<file path="config.mk">
export PLATFORM = ihp-sg13g2
export DESIGN_NAME = bldc_hall_sequencer
export DESIGN_NICKNAME = d
export VERILOG_FILES = /design/src/rtl/bldc_hall_sequencer_pkg.sv /design/src/rtl/bldc_hall_sequencer_hall_debounce.sv /design/src/rtl/bldc_hall_sequencer.sv
export SDC_FILE = /design/constraint.sdc
export NUM_CORES = 1
export LEC_CHECK = 0
export ABC_AREA = 1
export BUFFER_PORTS_ARGS = -buffer_cell sg13g2_buf_2
export CAP_MARGIN = 20
export CORE_UTILIZATION = 45
export CTS_CLUSTER_DIAMETER = 200
export DETAILED_ROUTE_END_ITERATION = 10
export GPL_TIMING_DRIVEN = 1
export HOLD_SLACK_MARGIN = 0.06
export PLACE_DENSITY = 0.66
export SLEW_MARGIN = 40
export SYNTH_ARGS = -nofsm -noshare
export SYNTH_HDL_FRONTEND = slang
export SYNTH_SLANG_ARGS = --single-unit
export TNS_END_PERCENT = 1
</file>
<file path="constraint.sdc">
create_clock -name clk -period 4.3 [get_ports clk]
set_input_delay 0.215 -clock clk [delete_from_list [all_inputs] [get_ports clk]]
set_output_delay 0.215 -clock clk [all_outputs]
set_load 0.01 [all_outputs]
</file>
<file path="src/rtl/bldc_hall_sequencer_pkg.sv">
// Shared types, constants and the hall-code to sector lookup for the BLDC hall sequencer.
package bldc_hall_sequencer_pkg;

   localparam int unsigned HALL_W   = 3;
   localparam int unsigned SECTOR_W = 3;

   localparam logic [SECTOR_W-1:0] SECTOR_INVALID = 3'd7;

   typedef enum logic [1:0] {
      ST_IDLE  = 2'd0,
      ST_ALIGN = 2'd1,
      ST_RUN   = 2'd2,
      ST_FAULT = 2'd3
   } state_e;

   // Forward rotation visits sectors 0..5; 000 and 111 are never produced by a healthy sensor.
   function automatic logic [SECTOR_W-1:0] hall_to_sector(input logic [HALL_W-1:0] code);
      logic [SECTOR_W-1:0] sec;
      case (code)
         3'b101:  sec = 3'd0;
         3'b100:  sec = 3'd1;
         3'b110:  sec = 3'd2;
         3'b010:  sec = 3'd3;
         3'b011:  sec = 3'd4;
         3'b001:  sec = 3'd5;
         default: sec = SECTOR_INVALID;
      endcase
      return sec;
   endfunction

endpackage

</file>
<file path="src/rtl/bldc_hall_sequencer_hall_debounce.sv">
// Two-flop synchroniser plus stability counter for the three hall inputs.
// A code is accepted once the synchronised value has been seen DEBOUNCE_CYCLES
// consecutive times, giving a raw-to-output latency of DEBOUNCE_CYCLES+2 clocks.
module bldc_hall_sequencer_hall_debounce
   import bldc_hall_sequencer_pkg::*;
#(
   parameter int unsigned DEBOUNCE_CYCLES = 4
) (
   input  logic                clk,
   input  logic                rst,
   input  logic [HALL_W-1:0]   hall_raw,
   output logic [HALL_W-1:0]   hall_code,
   output logic [SECTOR_W-1:0] sector
);

   localparam int unsigned          CNT_W      = $clog2(DEBOUNCE_CYCLES + 1);
   localparam logic [CNT_W-1:0]     CNT_MAX    = CNT_W'(DEBOUNCE_CYCLES);
   localparam logic [CNT_W-1:0]     ACCEPT_CNT = CNT_W'(DEBOUNCE_CYCLES - 1);

   logic [HALL_W-1:0] sync1_q;
   logic [HALL_W-1:0] sync2_q;
   logic [HALL_W-1:0] cand_q;
   logic [CNT_W-1:0]  cnt_q;

   // Synchronise, track the candidate code and commit it after enough stable samples.
   always_ff @(posedge clk) begin
      if (rst) begin
         sync1_q   <= '0;
         sync2_q   <= '0;
         cand_q    <= '0;
         cnt_q     <= '0;
         hall_code <= '0;
         sector    <= SECTOR_INVALID;
      end else begin
         sync1_q <= hall_raw;
         sync2_q <= sync1_q;
         if (sync2_q != cand_q) begin
            cand_q <= sync2_q;
            cnt_q  <= CNT_W'(1);
            if (DEBOUNCE_CYCLES == 1) begin
               hall_code <= sync2_q;
               sector    <= hall_to_sector(sync2_q);
            end
         end else begin
            if (cnt_q != CNT_MAX) begin
               cnt_q <= cnt_q + CNT_W'(1);
            end
            if (cnt_q == ACCEPT_CNT) begin
               hall_code <= cand_q;
               sector    <= hall_to_sector(cand_q);
            end
         end
      end
   end

endmodule

</file>
<file path="src/rtl/bldc_hall_sequencer.sv">
// Hall front-end for BLDC commutation: sequence checking, period/stall measurement,
// fault latching and the commutation enable.
module bldc_hall_sequencer
   import bldc_hall_sequencer_pkg::*;
#(
   parameter int unsigned REG_SIZE        = 16,
   parameter int unsigned DEBOUNCE_CYCLES = 4,
   parameter int unsigned STALL_CYCLES    = 50000,
   parameter int unsigned SKIP_LIMIT      = 3
) (
   input  logic                clk,
   input  logic                rst,
   input  logic                enable,
   input  logic                fault_clr,
   input  logic                hall_1,
   input  logic                hall_2,
   input  logic                hall_3,
   output logic [HALL_W-1:0]   hall_code,
   output logic [SECTOR_W-1:0] sector,
   output logic                direction,
   output logic [REG_SIZE-1:0] period_out,
   output logic                period_valid,
   output logic                commutate_en,
   output logic                hall_error,
   output logic                seq_error,
   output logic                stall,
   output logic [1:0]          state
);

   localparam int unsigned          SKIP_W    = $clog2(SKIP_LIMIT + 1);
   localparam logic [REG_SIZE-1:0]  CNT_SAT   = '1;
   localparam logic [REG_SIZE-1:0]  STALL_VAL = REG_SIZE'(STALL_CYCLES);
   localparam logic [SKIP_W-1:0]    SKIP_MAX  = SKIP_W'(SKIP_LIMIT);

   state_e              state_q;
   state_e              state_d;
   logic [HALL_W-1:0]   code_prev_q;
   logic [REG_SIZE-1:0] cnt_q;
   logic [REG_SIZE-1:0] cnt_d;
   logic [REG_SIZE-1:0] cnt_inc_c;
   logic [SKIP_W-1:0]   skip_q;
   logic [SKIP_W-1:0]   skip_d;
   logic                direction_d;
   logic [REG_SIZE-1:0] period_d;
   logic                period_valid_d;
   logic                commutate_en_d;
   logic                hall_error_d;
   logic                seq_error_d;
   logic                stall_d;
   logic                fault_c;
   logic [SECTOR_W-1:0] sector_prev_c;
   logic                new_valid_c;
   logic                old_valid_c;
   logic                hall_chg_c;
   logic [3:0]          step_c;

   bldc_hall_sequencer_hall_debounce #(
      .DEBOUNCE_CYCLES (DEBOUNCE_CYCLES)
   ) u_debounce (
      .clk       (clk),
      .rst       (rst),
      .hall_raw  ({hall_1, hall_2, hall_3}),
      .hall_code (hall_code),
      .sector    (sector)
   );

   // Classify the latest accepted change as a step of (new - old) mod 6 sectors.
   always_comb begin
      sector_prev_c = hall_to_sector(code_prev_q);
      new_valid_c   = (sector != SECTOR_INVALID);
      old_valid_c   = (sector_prev_c != SECTOR_INVALID);
      hall_chg_c    = (hall_code != code_prev_q);
      step_c        = 4'(sector) + 4'd6 - 4'(sector_prev_c);
      if (step_c >= 4'd6) begin
         step_c = step_c - 4'd6;
      end
      cnt_inc_c = (cnt_q == CNT_SAT) ? cnt_q : cnt_q + REG_SIZE'(1);
   end

   // Next-state and next-register logic for the FSM, counters and fault flags.
   always_comb begin
      state_d        = state_q;
      cnt_d          = cnt_q;
      skip_d         = skip_q;
      direction_d    = direction;
      period_d       = period_out;
      period_valid_d = 1'b0;
      hall_error_d   = hall_error;
      seq_error_d    = seq_error;
      stall_d        = stall;
      fault_c        = 1'b0;

      case (state_q)
         ST_IDLE: begin
            cnt_d = '0;
            if (enable) begin
               state_d = ST_ALIGN;
            end
         end
         ST_ALIGN: begin
            cnt_d = '0;
            if (!enable) begin
               state_d = ST_IDLE;
            end else if (new_valid_c) begin
               state_d = ST_RUN;
            end
         end
         ST_RUN: begin
            cnt_d = cnt_inc_c;
            if (hall_chg_c && new_valid_c && old_valid_c) begin
               cnt_d = '0;
               if (step_c == 4'd1 || step_c == 4'd5) begin
                  direction_d    = (step_c == 4'd1);
                  period_d       = cnt_inc_c;
                  period_valid_d = 1'b1;
                  skip_d         = '0;
               end else if (skip_q != SKIP_MAX) begin
                  skip_d = skip_q + SKIP_W'(1);
               end
            end
            if (!new_valid_c) begin
               hall_error_d = 1'b1;
               fault_c      = 1'b1;
            end
            if (skip_q == SKIP_MAX) begin
               seq_error_d = 1'b1;
               fault_c     = 1'b1;
            end
            if (cnt_q == STALL_VAL) begin
               stall_d = 1'b1;
               fault_c = 1'b1;
            end
            if (fault_c) begin
               state_d = ST_FAULT;
            end else if (!enable) begin
               state_d = ST_IDLE;
            end
         end
         ST_FAULT: begin
            cnt_d = '0;
            if (fault_clr) begin
               state_d      = ST_IDLE;
               hall_error_d = 1'b0;
               seq_error_d  = 1'b0;
               stall_d      = 1'b0;
               skip_d       = '0;
            end
         end
         default: begin
            state_d = ST_IDLE;
         end
      endcase

      commutate_en_d = (state_d == ST_RUN);
   end

   // State and output registers.
   always_ff @(posedge clk) begin
      if (rst) begin
         state_q      <= ST_IDLE;
         code_prev_q  <= '0;
         cnt_q        <= '0;
         skip_q       <= '0;
         direction    <= 1'b0;
         period_out   <= '0;
         period_valid <= 1'b0;
         commutate_en <= 1'b0;
         hall_error   <= 1'b0;
         seq_error    <= 1'b0;
         stall        <= 1'b0;
      end else begin
         state_q      <= state_d;
         code_prev_q  <= hall_code;
         cnt_q        <= cnt_d;
         skip_q       <= skip_d;
         direction    <= direction_d;
         period_out   <= period_d;
         period_valid <= period_valid_d;
         commutate_en <= commutate_en_d;
         hall_error   <= hall_error_d;
         seq_error    <= seq_error_d;
         stall        <= stall_d;
      end
   end

   assign state = state_q;

endmodule

</file>
# Word level (Yosys, flattened, before mapping)
# Cells that the tools add are included.
classes:
  add_sub_neg: 6
  order_cmp: 1
  n_eq_ne: 34
  mux: 32
  bitwise: 3
  n_reduce_logical: 15
op_table:
  columns: ["op", "count"]
  rows:
  - ["3-bit one-hot mux with 6 select lines", 2]
  - ["16-bit == test, second input constant", 2]
  - ["16-bit two-way mux", 2]
  - ["16-bit one-hot mux with 2 select lines", 1]
  - ["2-bit two-way mux", 10]
  - ["3-bit == test, second input constant", 6]
  - ["16-bit by 1-bit adder with 16-bit output, second input constant", 1]
  - ["3-bit by 2-bit == test with 1-bit output, second input constant", 5]
  - ["2-bit != test, second input constant", 6]
  - ["3-bit != test, second input constant", 4]
  - ["3-bit AND reduction", 4]
  - ["1-bit two-way mux", 11]
  - ["2-bit == test, second input constant", 4]
  - ["2-bit one-hot mux with 4 select lines", 1]
  - ["3-bit by 1-bit == test with 1-bit output, second input constant", 2]
  - ["3-bit != test", 2]
  - ["1-bit one-hot mux with 2 select lines", 3]
  - ["3-bit OR reduction", 2]
  - ["3-bit by 3-bit adder with 4-bit output, second input constant", 1]
  - ["4-bit by 1-bit == test with 1-bit output, second input constant", 1]
  - ["4-bit by 3-bit == test with 1-bit output, second input constant", 1]
  - ["4-bit by 3-bit greater-or-equal comparator with 1-bit output, second input constant", 1]
  - ["4-bit two-way mux", 1]
  - ["2-bit one-hot mux with 2 select lines", 1]
  - ["other kinds (13)", 17]
word_totals:
  ff_bits: 63
  input_bits: 7
  out_inout_bits: 30
  word_cells: 109

# Logic depth before layout (Yosys ltp)
# Gate-level depths: netlist (run 1).
logic_depth:
  word_depth: 10
  mapped_depth: 18
  depth_no_buf: 17

# Modules after synthesis
# A second synthesis (run 1) with hierarchy kept.
unflattened:
  hier_cells: 371
  hier_area_um2: 5755.1
modules_own_cells:
  columns: ["module", "n_inst", "cells_each", "area_per_inst_um2", "seq_area_each_um2"]
  rows:
  - ["bldc_hall_sequencer", 1, 292, 4334.5, 2204.5]
  - ["bldc_hall_sequencer_hall_debounce", 1, 79, 1420.7, 881.8]

# Worst setup path after synthesis (run 1)
# Ideal clock, no wire load.
synth_timing:
  path_kind: "register -> register"
  start: "register cnt_q[0]"
  end: "register period_out[8]"
  t_arrival_ns: 1.470
  t_required_ns: 4.178
  slack_ns: 2.708
  path_stages_with_launch: 13
  n_path_buf: 0
  synth_period_minus_slack_ns: 1.592
  cell_sequence: "dfrbpq_1 > nand3_1 > nor2_2 > nand2_2 > nor2_2 > nand2_2 > nor2_2 > nand3_1 > nor2_2 > nand4_1 > nor2_2 > nor2_1 > a21oi_2"
synth_via:
  elab_chain_len: 2
  word_cells_on_any_way: 3
  cone_classes: "add/sub: 1; eq/ne: 1; mux: 1"
synth_lines:
  columns: ["item", "line_no", "rtl"]
  rows:
  - ["from (decl)", "bldc_hall_sequencer.sv:38", "logic [REG_SIZE-1:0] cnt_q;"]
  - ["from (signal assigned)", "bldc_hall_sequencer.sv:174", "cnt_q <= cnt_d;"]
  - ["16-bit by 1-bit adder with 16-bit output or 16-bit == test (tied branches)", "bldc_hall_sequencer.sv:77", "cnt_inc_c = (cnt_q == CNT_SAT) ? cnt_q : cnt_q + REG_SIZE'(1);"]
  - ["16-bit two-way mux (*)", "bldc_hall_sequencer.sv:77", null]
  - ["to (signal assigned)", "bldc_hall_sequencer.sv:177", "period_out <= period_d;"]
  - ["to (decl)", "bldc_hall_sequencer.sv:21", "output logic [REG_SIZE-1:0] period_out,"]
# Every way passes the cells marked *; elsewhere a longest branch is shown, timed or not.
# A chain may end at the register's enable or synchronous reset.

# Worst setup path in the final report (run 1)
layout_timing:
  start: "register code_prev_q[1]"
  end: "register period_out[6]"
layout_via:
  elab_chain_len: 8
  word_cells_on_any_way: 19
  cone_classes: "add/sub: 2; order compare: 1; eq/ne: 10; mux: 2; reduce/logical: 4"
layout_lines:
  columns: ["item", "line_no", "rtl"]
  rows:
  - ["from (decl)", "bldc_hall_sequencer.sv:37", "logic [HALL_W-1:0] code_prev_q;"]
  - ["from (signal assigned)", "bldc_hall_sequencer.sv:173", "code_prev_q <= hall_code;"]
  - ["3-bit by 1-bit == test with 1-bit output (tied with other cells)", "bldc_hall_sequencer_pkg.sv:19", "case (code)"]
  - ["3-bit one-hot mux with 6 select lines", "bldc_hall_sequencer_pkg.sv:19", null]
  - ["4-bit by 3-bit subtractor with 4-bit output", "bldc_hall_sequencer.sv:73", "step_c = 4'(sector) + 4'd6 - 4'(sector_prev_c);"]
  - ["4-bit by 3-bit subtractor with 4-bit output or 4-bit by 3-bit greater-or-equal comparator with 1-bit output (tied branches)", "bldc_hall_sequencer.sv:75, bldc_hall_sequencer.sv:74", null]
  - ["4-bit two-way mux", "bldc_hall_sequencer.sv:74", "if (step_c >= 4'd6) begin"]
  - ["4-bit by 1-bit == test with 1-bit output or 4-bit by 3-bit == test with 1-bit output (tied branches)", "bldc_hall_sequencer.sv:112", "if (step_c == 4'd1 || step_c == 4'd5) begin"]
  - ["1-bit logical OR", "bldc_hall_sequencer.sv:112", null]
  - ["3-bit AND reduction (no source line) (*)", null, null]
# Marks and branches as above.

==> results of run 1 <==
-- repair_timing --
action                                  CTS  global route
endpoints found under the hold margin     3             0
hold buffers                              3             0
endpoints found under the setup margin    0             0
-- cell usage in the layout (no fill, tap or decap) --
| cell | n |
|---|---|
| a22oi_1 | 2 |
| buf_2 | 36 |
| nand4_1 | 2 |
| buf_8 | 16 |
| a21oi_2 | 4 |
| nand2_1 | 62 |
| nor2_2 | 5 |
| nand3_1 | 27 |
| nand2b_1 | 14 |
| a21oi_1 | 37 |
| o21ai_1 | 17 |
| dfrbpq_1 | 63 |
| nor2b_1 | 21 |
| xnor2_1 | 10 |
| nand2_2 | 2 |
| inv_1 | 43 |
| xor2_1 | 2 |
| nor3_1 | 7 |
| buf_4 | 1 |
| nand3b_1 | 1 |
| nor4_1 | 2 |
| tiehi | 63 |
| or2_1 | 1 |
| buf_1 | 14 |
| dlygate4sd3_1 | 3 |
| and2_1 | 1 |
| nor2_1 | 34 |
-- synth_stat cells --
library cell / number / area (sq um)
a21oi_1: 37 / 336
a21oi_2: 4 / 58.1
a22oi_1: 2 / 21.7
and2_1: 1 / 9.07
buf_1: 8 / 58.1
buf_2: 2 / 18.1
dfrbpq_1: 63 / 3090
inv_1: 42 / 229
nand2_1: 62 / 450
nand2_2: 2 / 21.8
nand2b_1: 14 / 127
nand3_1: 27 / 245
nand3b_1: 1 / 12.7
nand4_1: 2 / 21.8
nor2_1: 34 / 247
nor2_2: 5 / 54.4
nor2b_1: 21 / 191
nor3_1: 7 / 63.5
nor4_1: 2 / 21.8
o21ai_1: 17 / 154
or2_1: 1 / 9.07
tiehi: 1 / 7.26
xnor2_1: 10 / 145
xor2_1: 2 / 29.0
-- layer usage --
| metal | GRT usage [%] | up-vias | share of wire (%) |
|---|---|---|---|
| Metal5 | 0 | - | 0 |
| Metal4 | 0.215 | 0 | 2.2 |
| Metal3 | 9.64 | 47 | 43 |
| Metal2 | 15.7 | 1049 | 55 |
| Metal1 | - | 1408 | - |
-- per-stage QoR --
step / setup WS, ns / utilization [%] / std cells / total power, mW
after floorplan: 2.71 / - / 429 / 0.844
after global placement: 2.37 / 52.6 / 469 / 0.855
after detailed placement: 2.32 / 52.6 / 469 / 0.856
after CTS: 2.29 / 56.2 / 490 / 1.30
after global routing: 2.05 / 56.2 / 490 / 1.34
final: 2.25 / 56.2 / 490 / 1.29
-- state kept, by name, summed over array words and instances, names as in the netlist --
name,count
u_debounce.sync2_q,3
u_debounce.cand_q,3
u_debounce.hall_code,3
period_out,16
direction,1
code_prev_q,3
u_debounce.sync1_q,3
period_valid,1
cnt_q,16
hall_error,1
skip_q,2
seq_error,1
stall,1
u_debounce.sector,3
state,2
u_debounce.cnt_q,3
commutate_en,1
-- where the power goes --
group	total (mW)	internal (mW)	switching (mW)
Combinational	0.0462	0.0174	0.0287
Clock	0.439	0.280	0.158
Sequential	0.805	0.800	0.00445
-- area by class of cell --
| class | instances | share of cell area (%) |
|---|---|---|
| clock buffer | 17 | 5.71 |
| inverter | 42 | 3.33 |
| tie | 63 | 6.66 |
| clock inverter | 1 | 0.0793 |
| multi-input combinational | 251 | 32.3 |
| sequential | 63 | 45.0 |
| timing repair buffer | 53 | 6.95 |
-- how the worst max path moves through the flow --
stage / endpoint / cells after the start
detailed placement: period_out[6] / 17
CTS: period_out[6] / 17
global placement: period_out[10] / 16
floorplan: period_out[8] / 12
global route: period_out[3] / 17
finish: period_out[6] / 17
-- worst max-delay path: stages, from the launching register on --
cell and delay, ns:
dfrbpq_1 0.23, inv_1 0.08, nand2_1 0.07, nand3_1 0.17, nand2_1 0.10, nand2_1 0.14
nand2_1 0.06, nand2_1 0.07, nand2_1 0.05, nand2_1 0.08, nand2_1 0.07, nand2_1 0.09
nor2_1 0.10, nand2_1 0.21, buf_1 0.19, nand2b_1 0.07, nand2_1 0.06, a21oi_1 0.08
-- logic make-up after synthesis --
kind of cell	synth area share, %
XOR/XNOR	3.10
other	0.129
buffers and inverters	5.43
AO/OA/AOI/OAI	10.1
flip-flops	55.0
AND/OR/NAND/NOR	26.2
==> out/metrics.cfg, run 1 <==
[critical_path]
crit_arrival_ns = 2.24
critical_path.max_fanout = 8
timing.rr.start = code_prev_q[1]
reg2reg_to = period_out[6]
critPathKind = flop to flop
worstSetupEndpointType = flop
cp_data_required_time_ns = 4.50
critPathLaunchType = flop
reg2reg_depth = 17
r2r_slack_ns = 2.25
startpoint = code_prev_q[1]

[sta]
relSlewSlack_pct = 83.2
setup_violations = 0
period_needed_ns = 2.05
min_period_over_period_pct = 47.6
slew_viol_final = 0
fmax_mhz = 488
whs_ns = 0.0715
fin_skew_ns = 0.00233
tightest_slew_ns = 0.422
hold_viol = 0
drv_fanout = 1
fin_tns_setup_ns = 0
rsz0062_at_grt = no

[clocking]
cts.clk_slew.worst_paths_ns = 0.03
cts.sinks = 63
cts_resized = 0
clock_latency_ns = 0.33
cts_made_buffers = 17
postCtsSetupBuffers = 0
tritoncts = built
clock_path_buffers = 2
cts_root_buf = buf_4
cts-htree-levels = 4

[hold_path]
hold_path.class = input pin to flop
holdCritStartpoint = enable
hold-path-cell-count = 3
whs_endpoint = commutate_en

[synthesis]
seq_area_frac_synth_pct = 55.0
ys_seq_elements = 63
synth.distinct_cells = 24
syn_avg_cell_area_sq_um = 15.3
syn_area_sq_mm = 0.00562
yosys_warnings = 1
syn_inst = 367

[route]
drtIter0Drc = 129
wl_metal2_microns = 4990
routed_wl_microns = 9040
route.detailed.drc = 0
drtAntennaViolNets = 0
via_count = 2504
wl_metal3_microns = 3860
drt-pass1-iter-count = 4
dr_wl_metal4_microns = 198
drt-wirelength-per-cell_microns = 18.5
viasPerCell = 5.11

[grt]
grt_use_total_pct = 6.21
grt_overflow = 0
antenna_found_initial = 0
grt_pass1_wl_microns = 15400
grt_pass1_vias = 2651
grt_max_degree = 17

[run_status]
status = finished with violations
violations = max-fanout violations

[place]
placed_area_sq_mm = 0.00642
io_buffers = 36
hpwl_microns = 7120
place_congestion = 0.500

[die]
die_x_microns = 147
ios = 37
initial_core_util_pct = 46.0
nWellTaps = 0
die_h_microns = 147
coreArea_sq_mm = 0.0122
die-area_sq_mm = 0.0215
rows = 29

[finish]
finalInstanceArea_sq_mm = 0.00686
fillers = 694
diodes = 0
area_growth_pct = 22.2
register_area_sq_mm = 0.00309
nNetsFinal = 498
drive_above_1_share_pct = 13.1
multi_input_area_sq_mm = 0.00222

[pwr]
pwr_density_cell_mw_per_mm2 = 188
ir_drop_v = 0.00249
p_leak_nw = 362

[run]
cap_viol_max_count = 0

(Power assumes the default switching activity.)
==> run 2, diff against run 1 <==
==> constraint.sdc (replaced) <==
create_clock -name clk -period 2.05 [get_ports clk]
set_input_delay 0.1025 -clock clk [delete_from_list [all_inputs] [get_ports clk]]
set_output_delay 0.1025 -clock clk [all_outputs]
set_load 0.01 [all_outputs]
==> out/metrics.cfg, run 2 (same netlist as run 1, synthesis figures left out) <==
[run_status]
status = finished with violations
violations = max-fanout violations

[die]
ios = 37
die-area_sq_mm = 0.0215
rows = 29
die_x_microns = 147
nWellTaps = 0
die_h_microns = 147
coreArea_sq_mm = 0.0122
initial_core_util_pct = 46.0

[finish]
final_cell_mix = 63 x dfrbpq_1, 63 x tiehi, 61 x nand2_1
nNetsFinal = 510
finalInstanceArea_sq_mm = 0.00700
fin_util_pct = 57.4
fillers = 695
drive_above_1_share_pct = 13.9
area_growth_pct = 24.7
register_area_sq_mm = 0.00309
multi_input_area_sq_mm = 0.00222
diodes = 0
reg.largest.list = cnt_q x16, period_out x16

[sta]
fmax_mhz = 538
min_period_over_period_pct = 90.6
tightest_slew_ns = 0.346
setup_violations = 0
fin_skew_ns = 0.00479
setup_slack_ns = 0.192
drv_fanout = 1
hold_viol = 0
relSlewSlack_pct = 86.2
slew_viol_final = 0
rsz0062_at_grt = yes
period_needed_ns = 1.86

[clocking]
cts_made_buffers = 17
clock_latency_ns = 0.33
cts-htree-levels = 4
cts_root_buf = buf_4
cts.clk_slew.worst_paths_ns = 0.03
tritoncts = built
cts.sinks = 63
clock_path_buffers = 2

[critical_path]
critical_path.max_fanout = 6
crit_arrival_ns = 2.06
critPathKind = flop to flop
critPathLaunchType = flop
worstSetupEndpointType = flop
cp_data_required_time_ns = 2.25

[place]
post-place-ws_ns = 0.0632
placed_area_sq_mm = 0.00645
hpwl_microns = 7140
place_congestion = 0.488
io_buffers = 36

[run]
cap_viol_max_count = 0

[route]
drtIter0Drc = 128
drtAntennaViolNets = 0
viasPerCell = 5.06
route.detailed.drc = 0
drt-pass1-iter-count = 4
via_count = 2540
routed_wl_microns = 9300
drt-wirelength-per-cell_microns = 18.5

[grt]
grt_overflow = 0
grt_pass1_wl_microns = 15200
antenna_found_initial = 0
grt_use_total_pct = 6.33
grt_max_degree = 17
grt_pass1_vias = 2610

[pwr]
p_leak_nw = 354
ir_drop_v = 0.00449
pwr_density_cell_mw_per_mm2 = 386

[hold_path]
hold_path.class = input pin to flop

[run 2: worst max-delay path, stage by stage (launching register included)]
cell and delay, ns:
dfrbpq_1 0.23, nand3_1 0.16, nor2_2 0.10, nand2_2 0.09, nor2_2 0.09, nand2_2 0.08
nor2_2 0.11, nand3_1 0.16, nor2_2 0.13, nand3_1 0.11, nor2_1 0.09, nand2_2 0.11
buf_2 0.13, nand3_1 0.05, nor2b_1 0.11
[run 2: area by class of cell]
class | instances | share of cell area, %
Sequential cell | 63 | 44.1
Multi-Input combinational cell | 251 | 31.7
Timing Repair Buffer | 65 | 8.73
Tie cell | 63 | 6.53
Clock buffer | 17 | 5.60
Inverter | 42 | 3.27
Clock inverter | 1 | 0.0777
[run 2: power by group]
group	internal, mW	switching (mW)
Sequential	1.68	0.00922
Clock	0.588	0.331
Combinational	0.0383	0.0602
Total	2.30	0.400
[run 2: metal layers]
metal / share of wire (%) / GRT usage (%) / wire length [microns] / up-vias
Metal5: 0 / 0 / 0 / -
Metal4: 1.0 / 0.0858 / 96 / 0
Metal3: 44 / 10.2 / 4140 / 30
Metal2: 54 / 15.7 / 5070 / 1073
Metal1: - / - / - / 1437
[run 2: metrics by stage]
stage                     TNS [ns]  power, mW  std cells  hold slack [ns]
after floorplan                  0       1.77        429            0.193
after global routing        -0.115       2.80        502           0.0907
after CTS                        0       2.73        494           0.0819
after global placement           0       1.79        471            0.247
after detailed placement         0       1.79        471            0.250
final                            0       2.71        502           0.0913
[run 2: what timing repair did]
item,CTS,global route
setup buffers,0,8
hold buffers,5,0
endpoints found under the setup margin,0,28
hold endpoints to repair,10,0
resized for setup,0,3
[run 2: worst paths after layout]
kind                            slack [ns]                  start                     to  cells after the start
worst max-delay path                  0.19               cnt_q[0]         period_out[12]                     14
worst min register to register        0.26  u_debounce.sync1_q[0]  u_debounce.sync2_q[0]                      1
worst max register to register        0.19               cnt_q[0]         period_out[12]                     14
worst min-delay path                  0.09              fault_clr              seq_error                      4
